$ cat src/rtl/sipo_deserializer_if.sv
// Serial receive bus for sipo_deserializer: serial input side, parallel ready/valid
// output side and the sticky overflow flag with its clear.
interface sipo_deserializer_if #(
    parameter int unsigned DATA_WIDTH = 16
);
    logic                  din;
    logic                  din_en;
    logic                  sof;
    logic [DATA_WIDTH-1:0] dout;
    logic                  dout_valid;
    logic                  dout_ready;
    logic                  overflow;
    logic                  ovf_clr;

    // Driver/consumer side: feeds serial bits, accepts words, clears overflow.
    modport master (
        output din, din_en, sof, dout_ready, ovf_clr,
        input  dout, dout_valid, overflow
    );

    // Deserializer side.
    modport slave (
        input  din, din_en, sof, dout_ready, ovf_clr,
        output dout, dout_valid, overflow
    );
endinterface

$ cat src/rtl/sipo_deserializer.sv
// Serial-in parallel-out deserializer, LSB first (first bit received lands in dout[0]).
// Frames are realigned by sof, completed words are offered on a registered ready/valid
// output, and a word that completes while the previous one is still unconsumed is
// dropped and flagged on the sticky overflow output.
module sipo_deserializer #(
    parameter int unsigned DATA_WIDTH = 16
) (
    input  logic                clk,
    input  logic                resetn,
    sipo_deserializer_if.slave  bus
);
    localparam int unsigned CntW = (DATA_WIDTH > 2) ? $clog2(DATA_WIDTH) : 1;
    localparam logic [CntW-1:0] LastCnt = CntW'(DATA_WIDTH - 1);

    logic [DATA_WIDTH-1:0] shift_q, shift_d;
    logic [CntW-1:0]       bit_cnt_q, bit_cnt_d;
    logic [DATA_WIDTH-1:0] dout_q, dout_d;
    logic                  dout_valid_q, dout_valid_d;
    logic                  overflow_q, overflow_d;

    logic [DATA_WIDTH-1:0] word;
    logic                  xfer;
    logic                  complete;

    // Next-state: shifting, bit counting/framing, output handshake and overflow.
    always_comb begin
        shift_d      = shift_q;
        bit_cnt_d    = bit_cnt_q;
        dout_d       = dout_q;
        dout_valid_d = dout_valid_q;
        overflow_d   = overflow_q;

        word     = {bus.din, shift_q[DATA_WIDTH-1:1]};
        xfer     = dout_valid_q & bus.dout_ready;
        // sof starts a fresh frame, so it can never finish the pending one.
        complete = bus.din_en & ~bus.sof & (bit_cnt_q == LastCnt);

        if (bus.din_en) begin
            shift_d = word;
        end

        // Stale shift bits need no clearing on sof: a full frame overwrites all of them.
        if (bus.sof) begin
            bit_cnt_d = bus.din_en ? CntW'(1) : '0;
        end else if (bus.din_en) begin
            bit_cnt_d = complete ? '0 : bit_cnt_q + CntW'(1);
        end

        if (xfer) begin
            dout_valid_d = 1'b0;
        end

        if (bus.ovf_clr) begin
            overflow_d = 1'b0;
        end

        if (complete) begin
            if (!dout_valid_q || bus.dout_ready) begin
                dout_d       = word;
                dout_valid_d = 1'b1;
            end else begin
                // Old word is still unconsumed: keep it, drop the new one. Set beats clear.
                overflow_d = 1'b1;
            end
        end
    end

    // State registers with asynchronous active-low reset.
    always_ff @(posedge clk or negedge resetn) begin
        if (!resetn) begin
            shift_q      <= '0;
            bit_cnt_q    <= '0;
            dout_q       <= '0;
            dout_valid_q <= 1'b0;
            overflow_q   <= 1'b0;
        end else begin
            shift_q      <= shift_d;
            bit_cnt_q    <= bit_cnt_d;
            dout_q       <= dout_d;
            dout_valid_q <= dout_valid_d;
            overflow_q   <= overflow_d;
        end
    end

    assign bus.dout       = dout_q;
    assign bus.dout_valid = dout_valid_q;
    assign bus.overflow   = overflow_q;
endmodule
$ cat src/flat_wrapper.sv
// flat-port wrapper written by rule: the top's interface ports become plain ports
module sipo_deserializer_flat 
#(
    parameter int unsigned DATA_WIDTH = 16
)
  (clk, resetn, bus_din, bus_din_en, bus_sof, bus_dout_ready, bus_ovf_clr, bus_dout, bus_dout_valid, bus_overflow);
  sipo_deserializer_if #(.DATA_WIDTH(DATA_WIDTH)) bus_i ();
  input  logic clk;
  input  logic resetn;
  input wire logic [$bits(bus_i.din)-1:0] bus_din;
  input wire logic [$bits(bus_i.din_en)-1:0] bus_din_en;
  input wire logic [$bits(bus_i.sof)-1:0] bus_sof;
  input wire logic [$bits(bus_i.dout_ready)-1:0] bus_dout_ready;
  input wire logic [$bits(bus_i.ovf_clr)-1:0] bus_ovf_clr;
  output wire logic [$bits(bus_i.dout)-1:0] bus_dout;
  output wire logic [$bits(bus_i.dout_valid)-1:0] bus_dout_valid;
  output wire logic [$bits(bus_i.overflow)-1:0] bus_overflow;
  assign bus_i.din = bus_din;
  assign bus_i.din_en = bus_din_en;
  assign bus_i.sof = bus_sof;
  assign bus_i.dout_ready = bus_dout_ready;
  assign bus_i.ovf_clr = bus_ovf_clr;
  assign bus_dout = bus_i.dout;
  assign bus_dout_valid = bus_i.dout_valid;
  assign bus_overflow = bus_i.overflow;
  sipo_deserializer #(.DATA_WIDTH(DATA_WIDTH)) u_core (.clk(clk), .resetn(resetn), .bus(bus_i));
endmodule
$ cat config.mk
export PLATFORM = ihp-sg13g2
export DESIGN_NAME = sipo_deserializer_flat
export DESIGN_NICKNAME = d
export VERILOG_FILES = /design/src/rtl/sipo_deserializer_if.sv /design/src/rtl/sipo_deserializer.sv /design/src/flat_wrapper.sv
export SDC_FILE = /design/constraint.sdc
export NUM_CORES = 1
export LEC_CHECK = 0
export BUFFER_PORTS_ARGS = -buffer_cell sg13g2_buf_1
export CORE_ASPECT_RATIO = 1.2
export CORE_MARGIN = 20
export CORE_UTILIZATION = 30
export DETAILED_ROUTE_END_ITERATION = 6
export SKIP_CTS_REPAIR_TIMING = 1
export SLEW_MARGIN = 5
export SYNTH_ARGS = -nofsm -noshare
export SYNTH_HDL_FRONTEND = slang
export SYNTH_SLANG_ARGS = --single-unit
$ cat constraint.sdc
create_clock -name clk -period 1.95 [get_ports clk]
set_input_delay 0.0975 -clock clk [delete_from_list [all_inputs] [get_ports clk]]
set_output_delay 0.0975 -clock clk [all_outputs]
set_load 0.01 [all_outputs]
# [After elaboration in Yosys (flattened, before gate mapping)]
# Index checks and enable logic that the tools add are counted.
[totals] reg_bits=38 input_bits=7 output_inout_bits=18
[op_classes] n_addsub=1 muxes=10 eq_ne=1 bitwise=4 n_reduce_logical=4
[op_table] operator="4-bit two-way mux" n=3
[op_table] operator="1-bit two-way mux" n=7
[op_table] operator="4-bit by 1-bit adder with 4-bit output, second input constant" n=1
[op_table] operator="4-bit == test, second input constant" n=1
[op_table] operator="1-bit bitwise AND" n=3
[op_table] operator="2-bit AND reduction" n=1
[op_table] operator="2-bit nonzero test" n=1
[op_table] operator="1-bit zero test" n=1
[op_table] operator="1-bit logical OR" n=1
[op_table] operator="1-bit NOT" n=1

# [Logic depth before layout (Yosys ltp)]
# Gate-level depths: netlist of run 1.
[logic_depth] ltp_word=6 mapped_depth=5 depth_no_buf=3

# [Least setup slack after synthesis of run 1]
# Ideal clock, no wire load.
[synth_path] kind="flip-flop to flip-flop" startpoint="register u_core.bit_cnt_q[0]" endpoint="register u_core.dout_q[10], in the netlist u_core.bus.dout[10]" t_required_ns=1.828 path_slack_ns=0.775 setup_ns=0.122 period_less_slack_ns=1.175 arrival_time_ns=1.053 path_stages_with_launch=5 n_path_buf=1 path_cell_list="dfrbpq_1 nand4_1 nor4_2 buf_8 mux2_1"
[synth_via] elab_chain_cells=3
[synth_lines] item="from (decl)" line_no="sipo_deserializer.sv:16" source="logic [CntW-1:0] bit_cnt_q, bit_cnt_d;"
[synth_lines] item="from (signal assigned)" line_no="sipo_deserializer.sv:78" source="bit_cnt_q <= bit_cnt_d;"
[synth_lines] item="4-bit == test" line_no="sipo_deserializer.sv:36" source="complete = bus.din_en & ~bus.sof & (bit_cnt_q == LastCnt);"
[synth_lines] item="1-bit bitwise AND" line_no="sipo_deserializer.sv:36"
[synth_lines] item="2-bit AND reduction (no line)"
[synth_lines] item="to (signal assigned)" line_no="sipo_deserializer.sv:79" source="dout_q <= dout_d;"
[synth_lines] item="to (decl)" line_no="sipo_deserializer.sv:17" source="logic [DATA_WIDTH-1:0] dout_q, dout_d;"
# No other way between the ends.
# A chain may end at the register's enable or synchronous reset.

# [Worst setup path after layout of run 1]
[layout_path] startpoint="register u_core.bit_cnt_q[0]" endpoint="register u_core.dout_q[6], in the netlist u_core.bus.dout[6]"
# The elaborated chain is that of the path after synthesis.

==> metrics, run 1 <==
worst vdd ir=1.96 mV; worst skew pair latency=220 ps; nets@finish=139; commonest non-fill, non-tap cell in the layout=dfrbpq_1; Slew HR=90.7%; first-pass GRT wire length=6120 um; vias in the first global route=885; post-synthesis compound-gate area fraction=0.342%; antenna violations before repair=0; synth-to-layout area growth=12.0%; CTS tree=built; Seq/Total Area, Yosys=68.4%; worst path bufs/invs=1; Max Clock Freq=854 MHz; RSZ-0062 raised after global routing=false; clk buf depth=2; Lkg Pwr=0.350 uW; synth warn=1; Crit Path Category=flop to flop; internal power=1420 uW; IO buf count=24; crit-path leading delay family=simple AND/OR/NAND/NOR gates; Post-Syn Instances=90; setup slack after layout=779 ps; vias per cell=5.83; Clk Tree Root Cell=buf_4; CTS clk-pin slew, worst paths=40 ps; GR peak layer=Metal2; period utilisation layout=60.0%; #FFs+latches synth=37; DR vias=775; max-fanout violation count=0; H-tree Lvls=3; skew final=2.67 ps; post-route design area=2970 sq um; final core utilization=35.4%; I/O Pins=25; Starting DRT DRC Count=38; Cell Pwr Density=564 nW/um^2; Post-Syn Area=2650 sq um; antenna-violating nets left=0; Simple-Gate Fraction of Synth Area=4.79%; Psw=253 uW; largest family of logic cells by synthesized area=multiplexers; Reg power frac=74.2%; Slew @ Worst Pin=234 ps; Final Max Slew Viols=0; Metal2 Use GR=9.35%; Tmin final=1170 ps; Tap Cells=0; routability cong.=0.479; CP max-delay cell=buf_1; clock buffer count from CTS=9; Crit. End Element=flop; routing usage on Metal3=4.53%; Initial DRT Pass Iterations=4; area of the die=18000 sq um; most frequent cells in the layout=dfrbpq_1, buf_1, mux2_1; Synth Area per Inst=29.5 sq um; WL final=3850 um; share of layout cells above drive strength 1=7.52%; Metal4 Usage GRT=0%; GR Overflow Total=0; dpl ws=756 ps; post-synthesis mux area share=21.2%; global-route total usage across every layer=3.30%; Final TNS setup=0 ps; final setup vio count=0; site row count=26; Hold Fails Final Rpt=0; drt wl/cell=28.9 um; CTS sink count=37; outcome=finished, final reports clean; max_cap viols=0; CP max FO=8; diode count=0; Post-DP Area=2820 sq um; largest net degree at the start of global routing=9; Tightest Hold Check Type=input pin to flop; Sw Ratio=15.1%; Die Span Y=143 um; Die X=126 um; CP Cell Sequence=nand4_1 -> nor4_2 -> buf_1 -> mux2_1; Gate power share=5.8%; power share of the clock group=20.0%; Arr. time, crit path=1270 ps; critical path required time=2050 ps; DRC Markers=0; Initial Utilization=31.6%; Crit path largest cell delay=250 ps; CP startpoint kind=flop; Net Count, Synth=97; XOR/XNOR Fraction of Synth Area=2.19%; floorplan core area=8400 sq um; Yosys cell types=17; HPWL after DPL=3030 um
[worst register-to-register path: stages, from the launching register on]
cell,delay [ps]
dfrbpq_1,220
nand4_1,230
nor4_2,140
buf_1,250
mux2_1,210
[per-stage QoR]
stage / power, uW / hold WS, ps / std cells
5_1_grt: 1740 / 57.4 / 133
6_report: 1670 / 65.4 / 133
4_1_cts: 1690 / 60.4 / 133
3_5_place_dp: 1350 / 289 / 121
2_1_floorplan: 1310 / 153 / 90
3_3_place_gp: 1340 / 286 / 121
[layer usage]
| metal | part of all wire (%) | routed length [um] | up-vias |
|---|---|---|---|
| Metal3 | 40 | 1530 | 2 |
| Metal2 | 60 | 2310 | 343 |
| Metal5 | 0 | 0 | - |
| Metal4 | 0.052 | 2 | 0 |
| Metal1 | - | - | 430 |
[registers in the layout (all words and copies together), names as in the netlist]
name / count
u_core.bus.overflow: 1
u_core.bus.dout: 16
u_core.bus.dout_valid: 1
u_core.shift_q: 15
u_core.bit_cnt_q: 4
[kinds of logic (layout without fill, tap and decap cells)]
group / Yosys count / after routing
AOI/OAI and AO/OA: 1 / 1
xor gates and xnor gates: 4 / 4
buffers and inverters: 4 / 47
DFF: 37 / 37
muxes: 31 / 31
and+or+nand+nor: 13 / 13
[power by group through the flow]
stage                     Sequential (uW)  Clock (uW)  Combinational [uW]
after floorplan                      1230           0                76.0
after global placement               1250           0                92.3
after detailed placement             1260           0                96.0
after CTS                            1240         350                99.0
after global routing                 1250         375                 107
final                                1240         336                96.3
[final cells by class]
type	instances	area [sq um]
multi-input cells	49	757
clock inverters	3	16.3
inverters	1	5.44
flip-flops and latches	37	1810
repair buffers	34	247
clock buffers	9	131
fillers	537	5430
[synth_stat cells]
library cell  count  area (sq um)
nor2_1            3          21.8
nand2_1           2          14.5
nand2b_1          3          27.2
dfrbpq_1         37          1810
o21ai_1           1          9.07
nand3_1           1          9.07
nand4_1           1          10.9
mux2_1           31           562
inv_1             1          5.44
buf_1             1          7.26
nor4_2            1          21.8
nor2b_1           1          9.07
xor2_1            2          29.0
buf_16            1          45.4
buf_8             1          23.6
xnor2_1           2          29.0
or3_1             1          12.7
[worst paths after layout]
check                      slack, ps                            start  cells past startpoint                        endpoint
max in group asynchronous       1360                           resetn                      3  u_core.bus.dout[3]$_DFFE_PN0P_
setup / recovery                 780  u_core.bit_cnt_q[0]$_DFFE_PN0P_                      4  u_core.bus.dout[6]$_DFFE_PN0P_
setup reg to reg                 780  u_core.bit_cnt_q[0]$_DFFE_PN0P_                      4  u_core.bus.dout[6]$_DFFE_PN0P_
hold / removal                    70                      bus_ovf_clr                      3   u_core.bus.overflow$_DFF_PN0_
min in group asynchronous        130                           resetn                      1  u_core.shift_q[11]$_DFFE_PN0P_
hold reg to reg                  290    u_core.bus.overflow$_DFF_PN0_                      2   u_core.bus.overflow$_DFF_PN0_
(Power assumes the default switching activity.)
==> run 2, diff against run 1 <==
- clock period: 1.95 -> 1 ns (I/O delays scaled with it)
==> run 2 against run 1 <==
The flow now finishes with violations (negative setup slack). Final cell count grew 9.8%. Sequential share of layout area is 3.2 points lower. Register-to-register slack got worse by 780 ps. Count of clock-buffer cells in the layout up 4. Utilization rose by 2.0 points. Clock skew up 2.0 ps. Routed wire length is 0.10% higher. Non-clock buffer count increased by 9. Sequential power grew 95%. Power is 99% higher. Combinational power grew 110%. Critical path type unchanged. Critical endpoint is now u_core.bus.dout[13]$_DFFE_PN0P_. Largest power group unchanged.
==> metrics, run 2 (synthesis gave the netlist of run 1 again) <==
internal power=2820 uW (+99%); H-tree Lvls=3 (unchanged); Tmin final=1000 ps (-166 ps); Psw=511 uW (+100%); synth-to-layout area growth=18.4%; Post-DP Area=2910 sq um (+3.1%); Tightest Hold Check Type=input pin to flop; Cell Pwr Density=1060 nW/um^2 (+88%); post-route design area=3140 sq um (+5.7%); CTS tree=built; Crit Path Category=flop to flop; Reg power frac=72.5% (-1.7 points); first-pass GRT wire length=6160 um (+0.70%); failing checks=negative setup slack; vias in the first global route=916 (+3.5%); global-route total usage across every layer=3.36% (+0.057 points); max-fanout violation count=0 (unchanged); CP max FO=3 (-5); CP Cell Sequence=nand4_1 -> nor4_2 -> buf_8 -> buf_2 -> mux2_1; Final Max Slew Viols=0 (unchanged); DRC Markers=0 (unchanged); antenna violations before repair=0 (unchanged); CTS clk-pin slew, worst paths=40 ps (about the same); floorplan core area=8400 sq um (unchanged); Arr. time, crit path=1110 ps (-160 ps); antenna-violating nets left=0 (unchanged); share of layout cells above drive strength 1=11.0% (+3.4 points); Slew @ Worst Pin=229 ps (-4.96 ps); Crit. End Element=flop; max_cap viols=0 (unchanged); Initial Utilization=31.6% (unchanged); largest net degree at the start of global routing=9 (unchanged); max reg flops=16 (unchanged); commonest non-fill, non-tap cell in the layout=buf_1; setup slack after layout=-4.77 ps (-784 ps); final setup vio count=4 (+4); outcome=finished, violations left; worst path bufs/invs=2 (+1); Crit path largest cell delay=190 ps (-60 ps); final core utilization=37.4% (+2.0 points); diode count=0 (unchanged); I/O Pins=25 (unchanged); Die Span Y=143 um (unchanged); IO buf count=24 (unchanged); clock buffer count from CTS=9 (unchanged); CP startpoint kind=flop; worst skew pair latency=220 ps (about the same); Tap Cells=0 (unchanged); area of the die=18000 sq um (unchanged); CTS sink count=37 (unchanged); Lkg Pwr=0.344 uW (-1.7%); Gate power share=6.1% (+0.3 points); routability cong.=0.487 (+1.7%); RSZ-0062 raised after global routing=true; Die X=126 um (unchanged); crit-path leading delay family=simple AND/OR/NAND/NOR gates; Starting DRT DRC Count=35 (-7.9%); WL final=3850 um (+0.10%); Hold Fails Final Rpt=0 (unchanged); Max Clock Freq=995 MHz (+17%); drt wl/cell=26.4 um (-8.8%); GR Overflow Total=0 (unchanged); fillcell total=528 (-1.7%); vias per cell=5.53 (-5.0%); HPWL after DPL=2970 um (-1.9%); Initial DRT Pass Iterations=4 (unchanged); most frequent cells in the layout=buf_1, dfrbpq_1, mux2_1; period utilisation layout=100% (+40 points); clk buf depth=2 (unchanged); Clk Tree Root Cell=buf_4; Slew HR=90.9% (+0.20 points); Sw Ratio=15.3% (+0.21 points); nets@finish=148 (+6.5%); DR vias=808 (+4.3%); worst vdd ir=4.09 mV (+110%); CP max-delay cell=nor4_2; site row count=26 (unchanged); skew final=4.70 ps (+2.03 ps); power share of the clock group=21.4% (+1.4 points); critical path required time=1110 ps (-940 ps)
## run 2: changes by cell type in the layout (fill, tap and decap cells not counted), sizes merged
cell  previous run  this run
buf             43        56
## run 2: area by class of cell
type	count	area (sq um)	share of cell area (%)
Sequential cell	37	1820	57.9
Multi-Input combinational cell	49	757	24.1
Timing Repair Buffer	43	385	12.3
Clock buffer	13	160	5.09
Clock inverter	3	16.3	0.520
Inverter	1	5.44	0.173
## run 2: routing by layer
metal	up-vias	routed length [um]	GRT usage (%)
Metal5	-	0	0
Metal4	0	24	0
Metal3	4	1510	4.35
Metal2	352	2320	9.86
Metal1	452	-	-
## run 2: stage by stage
step,power [uW],cells,hold slack [ps],TNS (ps),setup slack [ps]
after global routing,3460,146,10.8,-1110,-76.2
after global placement,2620,128,246,0,42.9
after detailed placement,2650,128,251,-0.362,-0.362
after CTS,3360,144,12.3,-83.0,-15.1
after floorplan,2550,90,106,-1980,-164
final,3330,146,18.4,-14.0,-4.77
## run 2: worst reg2reg max path, stage delays in order, from the launching register on
cell and delay, ps:
dfrbpq_1 180, nand4_1 170, nor4_2 190, buf_8 130, buf_2 80, mux2_1 150
## run 2: final timing paths
check,from,end,slack (ps),cells past startpoint
setup / recovery,u_core.bit_cnt_q[2]$_DFFE_PN0P_,u_core.bus.dout[13]$_DFFE_PN0P_,-5,5
hold / removal,bus_ovf_clr,u_core.bus.overflow$_DFF_PN0_,20,3
setup reg to reg,u_core.bit_cnt_q[2]$_DFFE_PN0P_,u_core.bus.dout[13]$_DFFE_PN0P_,-5,5
hold reg to reg,u_core.bus.overflow$_DFF_PN0_,u_core.bus.overflow$_DFF_PN0_,290,2
max in group asynchronous,resetn,u_core.bit_cnt_q[2]$_DFFE_PN0P_,620,2
min in group asynchronous,resetn,u_core.shift_q[15]$_DFFE_PN0P_,210,2
## run 2: power by group through the flow
| stage | combinational (uW) | sequential (uW) | clock (uW) |
|---|---|---|---|
| floorplan | 148 | 2410 | 0 |
| global placement | 191 | 2430 | 0 |
| detailed placement | 201 | 2450 | 0 |
| CTS | 206 | 2420 | 734 |
| global route | 224 | 2450 | 785 |
| finish | 203 | 2420 | 714 |
==> run 3, diff against run 2 <==
- ABC_AREA: not set -> 1
- TNS_END_PERCENT: not set -> 50
==> run 3 against run 2 <==
The flow now finishes without violations. Synthesized cell count grew 51%. Clock skew fell by 1.3 ps. Final area rose by 3.5%. Via count is 28% higher. Count of clock-buffer cells in the layout is 4 lower. Sequential share of layout area decreased by 2.1 points. Clock power fell by 8.0%. Fmax rose by 9.3%. Combinational power decreased by 13%.
==> metrics, run 3 <==
Psw=481 uW (-6.0%); H-tree Lvls=3 (unchanged); Starting DRT DRC Count=75 (+110%); routability cong.=0.478 (-1.8%); Crit Path Category=flop to flop; Worst R2R Start=u_core.bit_cnt_q[0]$_DFFE_PN0P_; internal power=2690 uW (-4.6%); Gate power share=5.6% (-0.5 points); diode count=0 (unchanged); final setup vio count=0 (-4); Cell Pwr Density=977 nW/um^2 (-8.1%); max reg flops=16 (unchanged); top post-synthesis cells by area=dfrbpq_1, nand2_1, mux2_1; Slew HR=90.7% (-0.17 points); CP max-delay cell=dfrbpq_1; Crit path largest cell delay=220 ps (+30 ps); Net Count, Synth=143 (+47%); Post-Place Cells=175 (+37%); GR Overflow Total=0 (unchanged); Tightest Hold Check Type=input pin to flop; Tmin final=920 ps (-85.2 ps); #FFs+latches synth=37 (unchanged); clock buffer count from CTS=9 (unchanged); WL final=4360 um (+13%); worst skew pair latency=220 ps (about the same); leading area contributor after synthesis=dfrbpq_1; CTS sink count=37 (unchanged); antenna violations before repair=0 (unchanged); area share of the largest cell type after synthesis=64.8% (-3.5 points); Arr. time, crit path=1030 ps (-80 ps); skew final=3.37 ps (-1.33 ps); power share of the clock group=20.7% (-0.7 points); Crit. End Element=flop; commonest non-fill, non-tap cell in the layout=buf_1; RSZ-0062 raised after global routing=true; Lkg Pwr=0.368 uW (+7.0%); Sw Ratio=15.1% (-0.19 points); antenna-violating nets left=0 (unchanged); global-route total usage across every layer=3.44% (+0.087 points); synth cell count leaders=nand2_1, dfrbpq_1, nand4_1, mux2_1, inv_1; max_cap viols=0 (unchanged); Final TNS setup=0 ps (+14.0 ps); max-fanout violation count=0 (unchanged); Die X=128 um (+1.8%); drt wl/cell=23.3 um (-12%); IO buf count=24 (unchanged); largest net degree at the start of global routing=9 (unchanged); floorplan core area=8960 sq um (+6.8%); site row count=27 (+3.8%); vias per cell=5.55 (+0.30%); nets@finish=193 (+30%); Tot Pwr=3170 uW (-4.8%); Reg power frac=73.7% (+1.2 points); Seq/Total Area, Yosys=64.8% (-3.5 points); Fin Hold WS=13.1 ps (-5.25 ps); cell mode on critical path=nand2_1; share of layout cells above drive strength 1=10.2% (-0.80 points); Die Span Y=146 um (+1.9%); Initial DRT Pass Iterations=4 (unchanged); Slew @ Worst Pin=234 ps (+4.34 ps); final core utilization=36.2% (-1.1 points); clk buf depth=2 (unchanged); synth warn=1 (unchanged); period utilisation layout=92.0% (-8.5 points); WL Metal4=26 um (+8.3%); Synth Area per Inst=20.6 sq um (-30%); Final Max Slew Viols=0 (unchanged); Post-Syn Instances=136 (+51%); CTS tree=built; Post-Syn Area=2800 sq um (+5.5%); synth-to-layout area growth=16.2%; most common cell in the synthesized netlist=nand2_1; DR vias=1038 (+28%); critical path required time=1110 ps (about the same); ys flop type=dfrbpq_1; first-pass GRT wire length=6930 um (+12%); Yosys cell types=18 (+1); DR WL Metal3=1900 um (+26%); DRT Metal2 WL=2430 um (+5.0%); DRC Markers=0 (unchanged); I/O Pins=25 (unchanged); Max Clock Freq=1090 MHz (+9.3%); worst vdd ir=5.25 mV (+28%); outcome=finished, final reports clean; CTS clk-pin slew, worst paths=40 ps (about the same); min-delay src=bus_ovf_clr; area of the die=18700 sq um (+3.8%); CP Cell Sequence=nand2_1 -> nor3_2 -> nand3_1 -> buf_1 -> nand2_1 -> nand2_1; most frequent cells in the layout=buf_1, nand2_1, dfrbpq_1; Clk Tree Root Cell=buf_4; CP startpoint=u_core.bit_cnt_q[0]$_DFFE_PN0P_; Tap Cells=0 (unchanged); CP max FO=7 (+4); vias in the first global route=1121 (+22%); HPWL after DPL=3410 um (+15%); CP startpoint kind=flop; Hold Fails Final Rpt=0 (unchanged); final non-filler cell total=187 (+28%); Initial Utilization=31.2% (-0.38 points)
run 3: changes by cell type in the layout (fill, tap and decap cells not counted), sizes merged, moves of 2 or more:
cell,change
a21oi,+3
nand4,+16
inv,+5
mux2,-18
nand2,+36
o21ai,+4
xor2,-2
run 3: power groups by stage:
stage | Clock (uW) | Sequential [uW] | Combinational (uW)
4_1_cts | 677 | 2340 | 179
2_1_floorplan | 0 | 2330 | 125
3_3_place_gp | 0 | 2360 | 176
6_report | 657 | 2340 | 177
3_5_place_dp | 0 | 2360 | 179
5_1_grt | 738 | 2350 | 195
run 3: critical path, delay by kind of cell, from the launching register on:
kind / cells / cell delay, ps
flip-flops: 1 / 220
AND/OR/NAND/NOR: 5 / 410
buffers and inverters: 1 / 170
run 3: cells by family (layout without fill, tap and decap cells):
| kind of cell | count (synthesis) | after routing | share of synthesized area, % |
|---|---|---|---|
| and+or+nand+nor | 63 | 63 | 19.5 |
| DFF | 37 | 37 | 64.8 |
| buffers and inverters | 14 | 65 | 4.15 |
| muxes | 13 | 13 | 8.44 |
| AOI/OAI and AO/OA | 8 | 8 | 2.60 |
| xor gates and xnor gates | 1 | 1 | 0.519 |
run 3: final timing paths:
check                                                  end  slack (ps)  cells past startpoint
min in group asynchronous    u_core.shift_q[6]$_DFFE_PN0P_         190                      1
setup reg to reg            u_core.bus.dout[3]$_DFFE_PN0P_          80                      6
hold reg to reg            u_core.bus.dout[12]$_DFFE_PN0P_         290                      2
max in group asynchronous   u_core.bus.dout[8]$_DFFE_PN0P_         530                      2
hold / removal               u_core.bus.overflow$_DFF_PN0_          10                      3
setup / recovery            u_core.bus.dout[3]$_DFFE_PN0P_          80                      6
run 3: metal layers:
| metal | up-vias | part of all wire [%] | global-route usage (%) |
|---|---|---|---|
| Metal1 | 593 | - | - |
| Metal2 | 437 | 56 | 8.78 |
| Metal3 | 8 | 44 | 5.34 |
| Metal4 | 0 | 0.60 | 0 |
| Metal5 | - | 0 | 0 |
run 3: final cells by class:
type | instances | area [sq um]
multi-input combinational | 85 | 867
fill | 584 | 5720
timing repair buffer | 47 | 390
clock inverter | 3 | 16.3
sequential | 37 | 1810
inverter | 6 | 32.7
clock buffer | 9 | 131
run 3: per-stage QoR:
step	setup slack, ps	instance area (sq um)
CTS	12.3	3240
detailed placement	40.0	3100
floorplan	82.9	2800
global placement	88.0	3090
finish	80.5	3250
global route	-20.1	3250
